`src/rtl/control_fsm_p_pkg.sv`:
```
// Shared definitions for the control_fsm_p CPU controller: state encoding,
// instruction opcodes, the wait-counter width and debug string helpers.
package control_fsm_p_pkg;

    // Wide enough for LOAD_WAIT in 0..15.
    localparam int WAIT_W = 4;

    typedef enum logic [3:0] {
        ST_INIT   = 4'd0,
        ST_FETCH  = 4'd1,
        ST_DECODE = 4'd2,
        ST_NOOP   = 4'd3,
        ST_STORE  = 4'd4,
        ST_LOAD_A = 4'd5,
        ST_LOAD_B = 4'd6,
        ST_ADD    = 4'd7,
        ST_SUB    = 4'd8,
        ST_HALT   = 4'd9,
        ST_JPZ    = 4'd10,
        ST_TRAP   = 4'd11
    } state_t;

    typedef enum logic [3:0] {
        _noop  = 4'd0,
        _store = 4'd1,
        _load  = 4'd2,
        _add   = 4'd3,
        _sub   = 4'd4,
        _halt  = 4'd5,
        _jpz   = 4'd6
    } inst_t;

    localparam logic [2:0] ALU_ADD = 3'd1;
    localparam logic [2:0] ALU_SUB = 3'd2;

    function automatic string state_to_string(input state_t s);
        case (s)
            ST_INIT:   return "Init";
            ST_FETCH:  return "Fetch";
            ST_DECODE: return "Decode";
            ST_NOOP:   return "Noop";
            ST_STORE:  return "Store";
            ST_LOAD_A: return "Load_A";
            ST_LOAD_B: return "Load_B";
            ST_ADD:    return "Add";
            ST_SUB:    return "Sub";
            ST_HALT:   return "Halt";
            ST_JPZ:    return "Jpz";
            ST_TRAP:   return "Trap";
            default:   return "Unknown";
        endcase
    endfunction

    function automatic string inst_to_string(input inst_t i);
        case (i)
            _noop:   return "noop";
            _store:  return "store";
            _load:   return "load";
            _add:    return "add";
            _sub:    return "sub";
            _halt:   return "halt";
            _jpz:    return "jpz";
            default: return "undef";
        endcase
    endfunction

endpackage

```
`src/rtl/control_fsm_p_wait_counter.sv`:
```
// Loadable down-counter with zero flag. Saturates at zero so a stray
// decrement never wraps into a long wait.
module control_fsm_p_wait_counter #(
    parameter int W = 4
) (
    input  logic         Clk,
    input  logic         Reset,
    input  logic         i_load,
    input  logic [W-1:0] i_val,
    input  logic         i_dec,
    output logic         o_zero
);

    logic [W-1:0] r_cnt;

    // Load takes priority over decrement; synchronous clear on Reset.
    always_ff @(posedge Clk) begin
        if (Reset)
            r_cnt <= '0;
        else if (i_load)
            r_cnt <= i_val;
        else if (i_dec && (r_cnt != '0))
            r_cnt <= r_cnt - W'(1);
    end

    assign o_zero = (r_cnt == '0);

endmodule

```
`src/rtl/control_fsm_p.sv`:
```
// CPU control state machine: decodes IR and drives the datapath controls.
// Optional macro CONTROL_FSM_ILLEGAL_TRAP_EN: undefined opcodes enter a
// Trap state (Illegal=1) that only Reset leaves; otherwise they act as Noop.
//
// state   | meaning
// Init    | clear PC
// Fetch   | increment PC, load IR
// Decode  | opcode dispatch
// Noop    | no operation
// Store   | write reg A to mem[{B,C}]
// Load_A  | address mem[{A,B}], hold LOAD_WAIT+1 cycles
// Load_B  | write read data into reg C
// Add/Sub | C <= A op B
// Jpz     | relative jump by {B,C} when reg A is zero
// Halt    | idle until Resume
// Trap    | illegal opcode, idle until Reset (macro only)
module control_fsm_p
    import control_fsm_p_pkg::*;
#(
    parameter  int RA_W      = 4,
    parameter  int OP_W      = 4,
    parameter  int ALU_W     = 3,
    parameter  int LOAD_WAIT = 0,
    localparam int IW        = OP_W + 3*RA_W,
    localparam int DA_W      = 2*RA_W
) (
    input  logic            Clk,
    input  logic            Reset,
    input  logic [IW-1:0]   IR,
    input  logic            Ra_zero,
    input  logic            Resume,
    output logic            D_wr,
    output logic            RF_s,
    output logic            RF_W_en,
    output logic            PC_clr,
    output logic            IR_ld,
    output logic            PC_up,
    output logic            PC_ld,
    output logic [DA_W-1:0] PC_off,
    output logic [DA_W-1:0] D_addr,
    output logic [RA_W-1:0] RF_W_addr,
    output logic [RA_W-1:0] RF_Ra_addr,
    output logic [RA_W-1:0] RF_Rb_addr,
    output logic [ALU_W-1:0] Alu_s0,
    output logic            Illegal,
    output state_t          CurrentState,
    output state_t          NextState
);

    state_t          r_state;
    state_t          w_next;
    logic [OP_W-1:0] w_op;
    logic [RA_W-1:0] w_a, w_b, w_c;
    logic            w_wait_zero;
    logic            w_wait_load;
    logic            w_wait_dec;

    assign w_op = IR[IW-1 -: OP_W];
    assign w_a  = IR[3*RA_W-1 : 2*RA_W];
    assign w_b  = IR[2*RA_W-1 : RA_W];
    assign w_c  = IR[RA_W-1 : 0];

    // Counter is armed on the Decode->Load_A transition and runs down in Load_A.
    assign w_wait_load = (r_state == ST_DECODE) && (w_next == ST_LOAD_A);
    assign w_wait_dec  = (r_state == ST_LOAD_A);

    control_fsm_p_wait_counter #(.W(WAIT_W)) u_wait (
        .Clk    (Clk),
        .Reset  (Reset),
        .i_load (w_wait_load),
        .i_val  (WAIT_W'(LOAD_WAIT)),
        .i_dec  (w_wait_dec),
        .o_zero (w_wait_zero)
    );

    // State register with synchronous reset; Reset overrides Resume.
    always_ff @(posedge Clk) begin
        if (Reset)
            r_state <= ST_INIT;
        else
            r_state <= w_next;
    end

    // Next-state decode and combinational datapath controls.
    always_comb begin
        w_next     = ST_INIT;
        D_wr       = 1'b0;
        RF_s       = 1'b0;
        RF_W_en    = 1'b0;
        PC_clr     = 1'b0;
        IR_ld      = 1'b0;
        PC_up      = 1'b0;
        PC_ld      = 1'b0;
        PC_off     = '0;
        D_addr     = '0;
        RF_W_addr  = '0;
        RF_Ra_addr = '0;
        RF_Rb_addr = '0;
        Alu_s0     = '0;
        Illegal    = 1'b0;
        case (r_state)
            ST_INIT: begin
                PC_clr = 1'b1;
                w_next = ST_FETCH;
            end
            ST_FETCH: begin
                PC_up  = 1'b1;
                IR_ld  = 1'b1;
                w_next = ST_DECODE;
            end
            ST_DECODE: begin
                case (w_op)
                    OP_W'(_noop):  w_next = ST_NOOP;
                    OP_W'(_store): w_next = ST_STORE;
                    OP_W'(_load):  w_next = ST_LOAD_A;
                    OP_W'(_add):   w_next = ST_ADD;
                    OP_W'(_sub):   w_next = ST_SUB;
                    OP_W'(_halt):  w_next = ST_HALT;
                    OP_W'(_jpz):   w_next = ST_JPZ;
`ifdef CONTROL_FSM_ILLEGAL_TRAP_EN
                    default:       w_next = ST_TRAP;
`else
                    default:       w_next = ST_NOOP;
`endif
                endcase
            end
            ST_NOOP: w_next = ST_FETCH;
            ST_STORE: begin
                D_addr     = {w_b, w_c};
                D_wr       = 1'b1;
                RF_Ra_addr = w_a;
                w_next     = ST_FETCH;
            end
            ST_LOAD_A: begin
                D_addr    = {w_a, w_b};
                RF_s      = 1'b1;
                RF_W_addr = w_c;
                w_next    = w_wait_zero ? ST_LOAD_B : ST_LOAD_A;
            end
            ST_LOAD_B: begin
                D_addr    = {w_a, w_b};
                RF_s      = 1'b1;
                RF_W_addr = w_c;
                RF_W_en   = 1'b1;
                w_next    = ST_FETCH;
            end
            ST_ADD, ST_SUB: begin
                RF_Ra_addr = w_a;
                RF_Rb_addr = w_b;
                RF_W_addr  = w_c;
                RF_W_en    = 1'b1;
                Alu_s0     = (r_state == ST_ADD) ? ALU_W'(ALU_ADD) : ALU_W'(ALU_SUB);
                w_next     = ST_FETCH;
            end
            ST_JPZ: begin
                RF_Ra_addr = w_a;
                if (Ra_zero) begin
                    PC_ld  = 1'b1;
                    PC_off = {w_b, w_c};
                end
                w_next = ST_FETCH;
            end
            ST_HALT: w_next = Resume ? ST_FETCH : ST_HALT;
`ifdef CONTROL_FSM_ILLEGAL_TRAP_EN
            ST_TRAP: begin
                Illegal = 1'b1;
                w_next  = ST_TRAP;
            end
`endif
            default: w_next = ST_INIT;
        endcase
    end

    assign CurrentState = r_state;
    assign NextState    = w_next;

endmodule

```
`config.mk`:
```
export PLATFORM = ihp-sg13g2
export DESIGN_NAME = control_fsm_p
export DESIGN_NICKNAME = d
export VERILOG_FILES = /design/src/rtl/control_fsm_p_pkg.sv /design/src/rtl/control_fsm_p_wait_counter.sv /design/src/rtl/control_fsm_p.sv
export SDC_FILE = /design/constraint.sdc
export NUM_CORES = 1
export LEC_CHECK = 0
export BUFFER_PORTS_ARGS = -buffer_cell sg13g2_buf_2
export CORE_MARGIN = 20
export CORE_UTILIZATION = 25
export CTS_BUF_LIST = sg13g2_buf_2
export DETAILED_ROUTE_END_ITERATION = 6
export HOLD_SLACK_MARGIN = 0.12
export PLACE_DENSITY = 0.61
export SYNTH_ARGS = -nofsm -noshare
export SYNTH_HDL_FRONTEND = slang
export SYNTH_SLANG_ARGS = --single-unit
```
`constraint.sdc`:
```
create_clock -name Clk -period 1.4 [get_ports Clk]
set_clock_uncertainty 0.15 [all_clocks]
set_input_delay 0.21 -clock Clk [delete_from_list [all_inputs] [get_ports Clk]]
set_output_delay 0.21 -clock Clk [all_outputs]
set_load 0.005 [all_outputs]
```
==> metrics.yaml, run 1 <==
outcome:
  status: "finished, final reports clean"
grt:
  antenna_found_initial: 0
  grt_start_max_net_pins: 9
  grtUsageTotal_pct: 4.49
  grt_pass1_wl_um: 7030
  grt_overflow: 0
  grt_pass1_vias: 1123
synth:
  ys.warnings.count: 1
  synth_seq_area_share_pct: 25.3
  ys_seq_elements: 8
  synth_cell_type_count: 30
  avgSynthCellArea_sq_um: 12.6
  syn_inst: 123
  syn_area_sq_um: 1550
routing:
  drtIter0Drc: 69
  route.detailed.drc: 0
  wire_per_inst_um: 22.4
  dr.pass1.iters: 4
  ant_nets: 0
  drt-total-wl_um: 4830
  viasPerCell: 5.06
  vias: 1092
clock_tree:
  clkSlewWorstSetupHoldPaths_ns: 0.05
  htreeDepth: 1
  cts_tree: "built"
  clockBufferDepth: 2
  numCtsBuffers: 3
  cts-root-buf: "buf_2"
  clock_latency_ns: 0.15
  cts.sinks: 8
cells_and_area:
  layout.cells.non_filler: 216
  final_common_cell: "buf_2"
  layout-drive-gt1-share_pct: 43.5
  final_cell_mix: "buf_2 (68), buf_1 (16), inv_1 (14), and2_1 (14)"
  syn2layout_area_growth_pct: 54.6
  final_nets: 238
  diodes: 0
floorplanning:
  rows: 20
  start_util_pct: 26.2
  die_h_um: 119
  die_area_sq_um: 14100
  io_pins: 67
  core_area_sq_um: 5910
  taps: 0
  die_w_um: 119
sta:
  drv_fanout: 0
  slew_violations: 0
  maxSlewHeadroom_pct: 92.0
  min_period_ns: 1.35
  finalHoldViolCount: 0
  setup_violations: 0
  max_slew.worst_pin.slew_ns: 0.202
  fin_setup_tns_ns: 0
  rsz0062_at_grt: "yes"
  finalCritPeriodShare_pct: 96.7
  max_freq_mhz: 739
power_and_ir_drop:
  pwr-share-seq_pct: 58.7
  p_int_uw: 434
  netSwitchingFraction_pct: 21.9
  leakage_uw: 0.230
  clkPwrFrac_pct: 15.8
  powerDensity_nw_per_um2: 232
  ir_drop_v: 0.00207
  p_sw_uw: 122
  p_comb_share_pct: 25.5
critical_path:
  r2r_setup_slack_ns: 0.19
  cp-start-kind: "flip-flop"
  critPathArrivalTime_ns: 0.99
  required_ns: 1.04
  setup.worst_path.end_class: "primary output"
  path_class: "reg2out"
  r2r_cells: 6
  cp_max_fo: 8
hold_path:
  hp-class: "reg2reg"
  whs_path_depth: 2
place:
  place_hpwl_um: 4040
  dpl.cell_count: 197
  portBuffers: 64
  globalplace.congestion: 0.608
run:
  cap_violations: 0
-- cells in the mapped netlist (all sizes together) --
cell type   n  area [sq um]
tiehi       1          7.26
nand3b      1          12.7
nor4        4          65.3
a221oi      2          29.0
or4         2          29.0
or3         1          12.7
nor2b      12           109
nor2        7          50.8
a21oi       9          87.1
inv        14          76.2
nor3        6          76.2
nand2b      8          88.9
a22oi      12           130
and2       14           127
o21ai       7          63.5
or2         3          30.8
buf         6          99.8
a21o        3          41.7
tielo       1          7.26
nand2       2          14.5
dfrbpq      8           392
-- logic make-up (layout without fill, tap and decap cells) --
kind of cell / after synthesis / count (layout) / share of synthesized area [%]
AOI/OAI and AO/OA: 33 / 33 / 22.7
buffers and inverters: 20 / 105 / 11.3
DFF: 8 / 8 / 25.3
other: 2 / 10 / 0.936
and+or+nand+nor: 60 / 60 / 39.8
-- per-stage QoR --
step | cell area (sq um) | setup slack, ns | power, uW | hold WS, ns | util [%]
after detailed placement | 2150 | 0.0908 | 453 | 0.142 | 36.4
after global placement | 2150 | 0.0995 | 454 | 0.143 | 36.4
after CTS | 2260 | 0.0193 | 551 | 0.159 | 38.1
after global routing | 2400 | -0.0282 | 586 | 0.175 | 40.6
final | 2400 | 0.0462 | 557 | 0.155 | 40.6
after floorplan | 1610 | 0.290 | 390 | 0.113 | -
-- final cells by class --
type | instances | area [sq um]
Timing Repair Buffer | 88 | 836
Fill cell | 403 | 3520
Clock buffer | 3 | 27.2
Sequential cell | 8 | 399
Multi-Input combinational cell | 93 | 987
Tie cell | 10 | 72.6
Inverter | 14 | 76.2
-- registers in the layout, indices dropped and copies added, names as in the netlist --
register	cells
CurrentState	4
u_wait.r_cnt	4
-- critical path, stage by stage, from the launching register on --
cell and delay [ns]:
dfrbpq_2 0.23, buf_8 0.09, or2_2 0.15, nor4_2 0.17, o21ai_1 0.09, nand2_1 0.05
buf_2 0.08
-- repair_timing --
item                                    in CTS  in global routing
pin swaps                                    1                  5
endpoints found under the hold margin        2                  0
endpoints found under the setup margin      29                 32
hold buffers                                 1                  0
gates resized for setup                      6                 10
setup buffers                                5                 10
-- per-layer routing --
metal	wire (um)	vias up	global-route usage (%)
Metal5	0	-	0
Metal4	29	0	0
Metal3	2600	8	8.34
Metal2	2200	481	9.74
Metal1	-	603	-
-- final timing paths --
kind,startpoint,endpoint
max,CurrentState[2],NextState[2]
min,u_wait.r_cnt[3],u_wait.r_cnt[3]
max reg2reg,CurrentState[2],u_wait.r_cnt[1]
min reg2reg,u_wait.r_cnt[3],u_wait.r_cnt[3]
-- power by group through the flow --
stage	logic (uW)	clock network, uW	registers, uW
after floorplan	62.1	0	328
after global placement	125	0	329
after detailed placement	124	0	329
after CTS	132	91.2	327
after global routing	158	102	327
final	142	87.7	327
Note: power is estimated with default switching activity, not from simulation.
==> run 2: changes to the inputs <==
--- a/config.mk
+++ b/config.mk
@@ -7,11 +7,12 @@
 export LEC_CHECK = 0
 export BUFFER_PORTS_ARGS = -buffer_cell sg13g2_buf_2
 export CORE_MARGIN = 20
-export CORE_UTILIZATION = 25
+export CORE_UTILIZATION = 28
 export CTS_BUF_LIST = sg13g2_buf_2
 export DETAILED_ROUTE_END_ITERATION = 6
+export GPL_TIMING_DRIVEN = 0
 export HOLD_SLACK_MARGIN = 0.12
-export PLACE_DENSITY = 0.61
+export PLACE_DENSITY = 0.66
 export SYNTH_ARGS = -nofsm -noshare
 export SYNTH_HDL_FRONTEND = slang
 export SYNTH_SLANG_ARGS = --single-unit
==> run 2 against run 1 <==
  * Critical path depth rose by 1
  * Final cell count is 4.6% higher
  * Final area up 8.2%
  * Sequential share of layout area down 1.3 points
  * Via count is 10% higher
  * Count of clock-buffer cells in the layout unchanged
  * Fmax down 2.7%
  * First-iteration DRC count up 51%
  * Setup slack got worse by 0.037 ns
  * Sequential power hardly changed
  * Largest cell class is now non-clock buffers
  * Largest power group unchanged
==> metrics.yaml, run 2 (synthesis gave the netlist of run 1 again) <==
power_and_ir_drop:
  clkPwrFrac_pct: 16.1  # +0.3 points
  p_sw_uw: 130  # +7.0%
  netSwitchingFraction_pct: 23.1  # +1.1 points
  p_int_uw: 435  # +0.20%
  leakage_uw: 0.169  # -27%
  ir_drop_v: 0.00270  # +30%
  pwr-share-seq_pct: 57.7  # -1.0 points
  p_comb_share_pct: 26.1  # +0.6 points
  powerDensity_nw_per_um2: 218  # -6.0%
sta:
  holdWs_ns: 0.157  # +0.00267 ns
  finalCritPeriodShare_pct: 99.4  # +2.7 points
  slew_violations: 0  # unchanged
  min_period_ns: 1.39  # +0.0374 ns
  max_slew.worst_pin.slew_ns: 0.237  # +0.0353 ns
  finalHoldViolCount: 0  # unchanged
  max_freq_mhz: 719  # -2.7%
  setup_violations: 0  # unchanged
  drv_fanout: 0  # unchanged
  maxSlewHeadroom_pct: 90.5  # -1.4 points
  fin_ws_ns: 0.00878  # -0.0374 ns
  rsz0062_at_grt: "yes"
clock_tree:
  htreeDepth: 1  # unchanged
  clockBufferDepth: 2  # unchanged
  clock_latency_ns: 0.15  # about the same
  cts_tree: "built"
  numCtsBuffers: 3  # unchanged
  cts.sinks: 8  # unchanged
  clkSlewWorstSetupHoldPaths_ns: 0.05  # about the same
  cts-root-buf: "buf_2"
routing:
  ant_nets: 0  # unchanged
  vias: 1204  # +10%
  wire_per_inst_um: 23.9  # +7.0%
  drtIter0Drc: 104  # +51%
  route.detailed.drc: 0  # unchanged
  drt-total-wl_um: 5410  # +12%
  viasPerCell: 5.33  # +5.4%
  dr.pass1.iters: 4  # unchanged
grt:
  grt_pass1_wl_um: 7520  # +7.1%
  grt_pass1_vias: 1132  # +0.80%
  grtUsageTotal_pct: 5.32  # +0.83 points
  grt_overflow: 0  # unchanged
  grt_start_max_net_pins: 9  # unchanged
  antenna_found_initial: 0  # unchanged
floorplanning:
  taps: 0  # unchanged
  die_h_um: 114  # -3.7%
  io_pins: 67  # unchanged
  die_w_um: 114  # -3.7%
  die_area_sq_um: 13100  # -7.2%
  rows: 18  # -10%
  core_area_sq_um: 5030  # -15%
  start_util_pct: 30.8  # +4.6 points
place:
  globalplace.congestion: 0.542  # -11%
  post_dp_cell_area_sq_um: 2230  # +3.5%
  portBuffers: 64  # unchanged
  pre_cts_slack_ns: -0.0433  # -0.134 ns
  place_hpwl_um: 4130  # +2.4%
hold_path:
  hp-class: "reg2reg"
critical_path:
  crit_path_start: "CurrentState[2]"
  rr_startpoint: "CurrentState[2]"
  crit_end: "NextState[2]"
  required_ns: 1.04  # about the same
  cp_max_fo: 5  # -3
  setup.worst_path.end_class: "primary output"
  r2r_setup_slack_ns: 0.03  # -0.16 ns
  path_class: "reg2out"
  critPathArrivalTime_ns: 1.03  # +0.04 ns
  cp-start-kind: "flip-flop"
  r2r_cells: 10  # +4
  reg2reg_to: "CurrentState[2]"
cells_and_area:
  syn2layout_area_growth_pct: 67.3
  final_common_cell: "buf_2"
  final_nets: 248  # +4.2%
  diodes: 0  # unchanged
  final_cell_mix: "buf_2 (70), buf_1 (23), inv_1 (14)"
  final_core_util_pct: 51.6  # +11 points
  layout-drive-gt1-share_pct: 45.1  # +1.6 points
  stdcell_area_sq_um: 2590  # +8.2%
run:
  cap_violations: 0  # unchanged
outcome:
  status: "finished, final reports clean"
## run 2: cell types whose count changed in the layout (fill, tap and decap cells not counted), sizes merged
| cell | change |
|---|---|
| buf | +10 |
## run 2: power groups by stage
stage          clock, uW  sequential (uW)  combinational (uW)
2_1_floorplan          0              328                62.1
3_5_place_dp           0              329                 129
3_3_place_gp           0              329                 128
6_report            91.3              327                 148
4_1_cts             96.1              326                 140
5_1_grt              105              327                 163
## run 2: worst min-delay path by stage
stage | from | to | slack (ns) | depth (start not counted)
6_report | u_wait.r_cnt[3] | u_wait.r_cnt[3] | 0.16 | 2
2_1_floorplan | Reset | CurrentState[2] | 0.11 | 1
5_1_grt | u_wait.r_cnt[3] | u_wait.r_cnt[3] | 0.18 | 2
3_5_place_dp | u_wait.r_cnt[3] | u_wait.r_cnt[3] | 0.14 | 2
3_3_place_gp | u_wait.r_cnt[3] | u_wait.r_cnt[3] | 0.14 | 2
4_1_cts | u_wait.r_cnt[3] | u_wait.r_cnt[3] | 0.15 | 2
## run 2: timing repair
action,4_1_cts,5_1_grt
setup buffers,15,9
pin swaps,4,7
hold endpoints to repair,2,0
endpoints found under the setup margin,32,35
hold buffers,1,0
resized for setup,16,12
gates cloned,0,0
## run 2: area by class of cell
class                   count  area [sq um]
tie cells                  10          72.6
inverters                  14          76.2
plain buffers               5          90.7
multi-input cells          93          1010
repair buffers             93           922
fillers                   317          2430
clock buffers               3          27.2
flip-flops and latches      8           399
## run 2: metal layers
layer	GRT usage (%)	vias up	wire length, um
Metal5	0	-	13
Metal1	-	624	-
Metal2	11.9	538	2400
Metal3	9.62	35	2870
Metal4	0	7	122
## run 2: worst max-delay path, cell delays in order (launching register included)
cell	delay, ns
dfrbpq_2	0.21
buf_16	0.08
buf_16	0.07
or2_2	0.15
nor4_2	0.14
o21ai_1	0.09
nand2_1	0.05
buf_2	0.09
## run 2: per-stage QoR
step                setup TNS (ns)  instances  total power (uW)
global placement                 0        195               457
finish                           0        226               566
detailed placement          -0.313        200               458
CTS                       -0.00156        219               562
global route                -0.208        226               595
floorplan                        0        131               390
==> run 3: changes to the inputs <==
--- a/config.mk
+++ b/config.mk
@@ -5,6 +5,7 @@
 export SDC_FILE = /design/constraint.sdc
 export NUM_CORES = 1
 export LEC_CHECK = 0
+export ABC_AREA = 1
 export BUFFER_PORTS_ARGS = -buffer_cell sg13g2_buf_2
 export CORE_MARGIN = 20
 export CORE_UTILIZATION = 28
@@ -12,7 +13,7 @@
 export DETAILED_ROUTE_END_ITERATION = 6
 export GPL_TIMING_DRIVEN = 0
 export HOLD_SLACK_MARGIN = 0.12
-export PLACE_DENSITY = 0.66
+export PLACE_DENSITY = 0.67
 export SYNTH_ARGS = -nofsm -noshare
 export SYNTH_HDL_FRONTEND = slang
 export SYNTH_SLANG_ARGS = --single-unit
==> run 3 against run 2 <==
  * Fmax up 5.4%
  * First-iteration DRC count down 69%
  * Critical path depth up 2
  * Count of clock-buffer cells in the layout unchanged
  * Via count down 10%
  * Sequential share of layout area up 1.8 points
  * Critical endpoint is now RF_Ra_addr[0]
==> metrics.yaml, run 3 <==
outcome:
  status: "finished, final reports clean"
synth:
  synth_flop_cell: "dfrbpq_1"
  yosysMostFrequentCell: "nor2_1"
  synth_common_cells: "nor2_1 (28), inv_1 (24), nand2_1 (23)"
  yosysTopAreaCell: "dfrbpq_1"
  ys.warnings.count: 1  # unchanged
  syn_area_sq_um: 1510  # -2.5%
  avgSynthCellArea_sq_um: 10.3  # -18%
  synth_seq_area_share_pct: 25.9  # +0.63 points
  synth_top_area_share_pct: 25.9  # +0.63 points
  ys_seq_elements: 8  # unchanged
  syn_inst: 147  # +20%
  synth_cell_type_count: 22  # -27%
  synth.area.top_cells: "dfrbpq_1 (26%), nor2_1 (13%), nand2_1 (11%)"
clock_tree:
  clkSlewWorstSetupHoldPaths_ns: 0.04  # about the same
  cts_tree: "built"
  clock_latency_ns: 0.15  # about the same
  clockBufferDepth: 2  # unchanged
  htreeDepth: 1  # unchanged
  cts.sinks: 8  # unchanged
  cts-root-buf: "buf_2"
  numCtsBuffers: 3  # unchanged
critical_path:
  cp_max_fo: 4  # -1
  rr_startpoint: "CurrentState[2]"
  r2r_cells: 9  # -1
  reg2reg_to: "u_wait.r_cnt[2]"
  cp-start-kind: "flip-flop"
  required_ns: 1.04  # about the same
  path_class: "reg2out"
  critPathMaxStageDelay_ns: 0.20  # about the same
  path_buf_inv: 5  # +2
  critPathArrivalTime_ns: 0.96  # -0.07 ns
  setup.worst_path.end_class: "primary output"
  path_delay_family: "simple AND/OR/NAND/NOR gates"
  cp_cell_sequence: "inv_4, nand2_2, inv_1, nand2_2, buf_8, inv_1, nor3_2, nor2b_1, buf_2"
  r2r_setup_slack_ns: 0.23  # +0.20 ns
  slowest_stage: "dfrbpq_2"
routing:
  drt-total-wl_um: 4470  # -17%
  viasPerCell: 4.64  # -13%
  vias: 1080  # -10%
  wire_per_inst_um: 19.2  # -20%
  drtIter0Drc: 32  # -69%
  ant_nets: 0  # unchanged
  dr.pass1.iters: 4  # unchanged
  route.detailed.drc: 0  # unchanged
place:
  portBuffers: 64  # unchanged
  place_hpwl_um: 3930  # -4.9%
  globalplace.congestion: 0.520  # -4.0%
  post_dp_cell_area_sq_um: 2170  # -2.4%
  pre_cts_slack_ns: 0.0301  # +0.0734 ns
power_and_ir_drop:
  ir_drop_v: 0.00277  # +2.6%
  p_comb_share_pct: 29.0  # +2.9 points
  pwr-share-seq_pct: 56.8  # -0.9 points
  p_sw_uw: 143  # +9.8%
  leakage_uw: 0.177  # +4.6%
  clkPwrFrac_pct: 14.2  # -1.9 points
  p_int_uw: 450  # +3.4%
  powerDensity_nw_per_um2: 256  # +17%
  netSwitchingFraction_pct: 24.1  # +1.1 points
sta:
  max_slew.worst_pin.slew_ns: 0.156  # -0.0809 ns
  max_freq_mhz: 758  # +5.4%
  fin_ws_ns: 0.0807  # +0.0719 ns
  finalCritPeriodShare_pct: 94.2  # -5.1 points
  drv_fanout: 0  # unchanged
  slew_violations: 0  # unchanged
  fin_setup_tns_ns: 0  # unchanged
  maxSlewHeadroom_pct: 93.8  # +3.2 points
  setup_violations: 0  # unchanged
  min_period_ns: 1.32  # -0.0719 ns
  rsz0062_at_grt: "yes"
  finalHoldViolCount: 0  # unchanged
  holdWs_ns: 0.130  # -0.0278 ns
cells_and_area:
  layout-drive-gt1-share_pct: 42.1  # -3.1 points
  stdcell_area_sq_um: 2320  # -11%
  final_common_cell: "buf_2"
  syn2layout_area_growth_pct: 53.1
  final_cell_mix: "buf_2 (67), nor2_1 (26), inv_1 (24)"
  diodes: 0  # unchanged
  final_nets: 255  # +2.8%
floorplanning:
  die_area_sq_um: 12900  # -1.6%
  io_pins: 67  # unchanged
  start_util_pct: 30.5  # -0.36 points
  die_h_um: 114  # -0.80%
  core_area_sq_um: 4960  # -1.3%
  die_w_um: 114  # -0.80%
  taps: 0  # unchanged
  rows: 18  # unchanged
grt:
  grt_pass1_wl_um: 6400  # -15%
  antenna_found_initial: 0  # unchanged
  grt_overflow: 0  # unchanged
  grt_start_max_net_pins: 9  # unchanged
  grtUsageTotal_pct: 4.53  # -0.79 points
  grt_pass1_vias: 1031  # -8.9%
hold_path:
  holdPathEnd: "CurrentState[3]"
  hp-class: "in2reg"
  whs_path_depth: 3  # +1
  hold_start: "IR[14]"
run:
  cap_violations: 0  # unchanged
## run 3: cell types whose count changed after synthesis, moves of 10 or more
cell,change
nor2_1,+21
nand2_1,+21
inv_1,+10
and2_1,-10
a22oi_1,-12
## run 3: worst max-delay path by stage
| stage | end | startpoint | cells past startpoint |
|---|---|---|---|
| floorplan | RF_W_addr[0] | CurrentState[0] | 7 |
| global placement | PC_off[7] | CurrentState[3] | 6 |
| detailed placement | PC_off[4] | CurrentState[3] | 7 |
| CTS | PC_off[4] | CurrentState[3] | 7 |
| global route | NextState[1] | CurrentState[2] | 8 |
| finish | RF_Ra_addr[0] | CurrentState[3] | 9 |
## run 3: cell type report
type | instances | area (sq um)
Sequential cell | 8 | 399
Inverter | 29 | 174
Fill cell | 327 | 2650
Timing Repair Buffer | 75 | 700
Buffer | 3 | 21.8
Multi-Input combinational cell | 105 | 922
Tie cell | 10 | 72.6
Clock buffer | 3 | 27.2
## run 3: power by group through the flow
stage	combinational, uW	sequential [uW]	clock (uW)
finish	172	337	84.1
global route	196	338	94.7
CTS	173	336	88.2
detailed placement	170	338	0
global placement	169	337	0
floorplan	87.6	336	0
## run 3: kinds of logic after synthesis
kind of cell | share of synthesized area, %
xor gates and xnor gates | 0.959
buffers and inverters | 12.9
AOI/OAI and AO/OA | 10.6
other | 0.959
and+or+nand+nor | 48.7
DFF | 25.9
## run 3: per-stage QoR
step / util, % / total power, uW / instances
6_report: 46.7 / 594 / 233
5_1_grt: 46.7 / 629 / 233
4_1_cts: 45.3 / 598 / 227
3_5_place_dp: 43.8 / 507 / 222
3_3_place_gp: 43.3 / 506 / 219
2_1_floorplan: - / 424 / 155
## run 3: worst min-delay path, delay by kind of cell
| kind | cells | cell delay [ns] |
|---|---|---|
| compound gates | 1 | 0.06 |
| buf+inv | 1 | 0.07 |
| simple gates | 1 | 0.06 |
## run 3: metal layers
metal,wire length [um],up-vias,global-route usage [%]
Metal1,-,607,-
Metal5,0,-,0
Metal3,2520,10,8.67
Metal2,1910,463,9.50
Metal4,30,0,0
## run 3: repair_timing
action | in CTS | in global routing
hold buffers | 1 | 0
setup buffers | 1 | 6
resized for setup | 9 | 5
hold endpoints to repair | 3 | 0
setup endpoints to repair | 22 | 23
pin swaps | 2 | 4
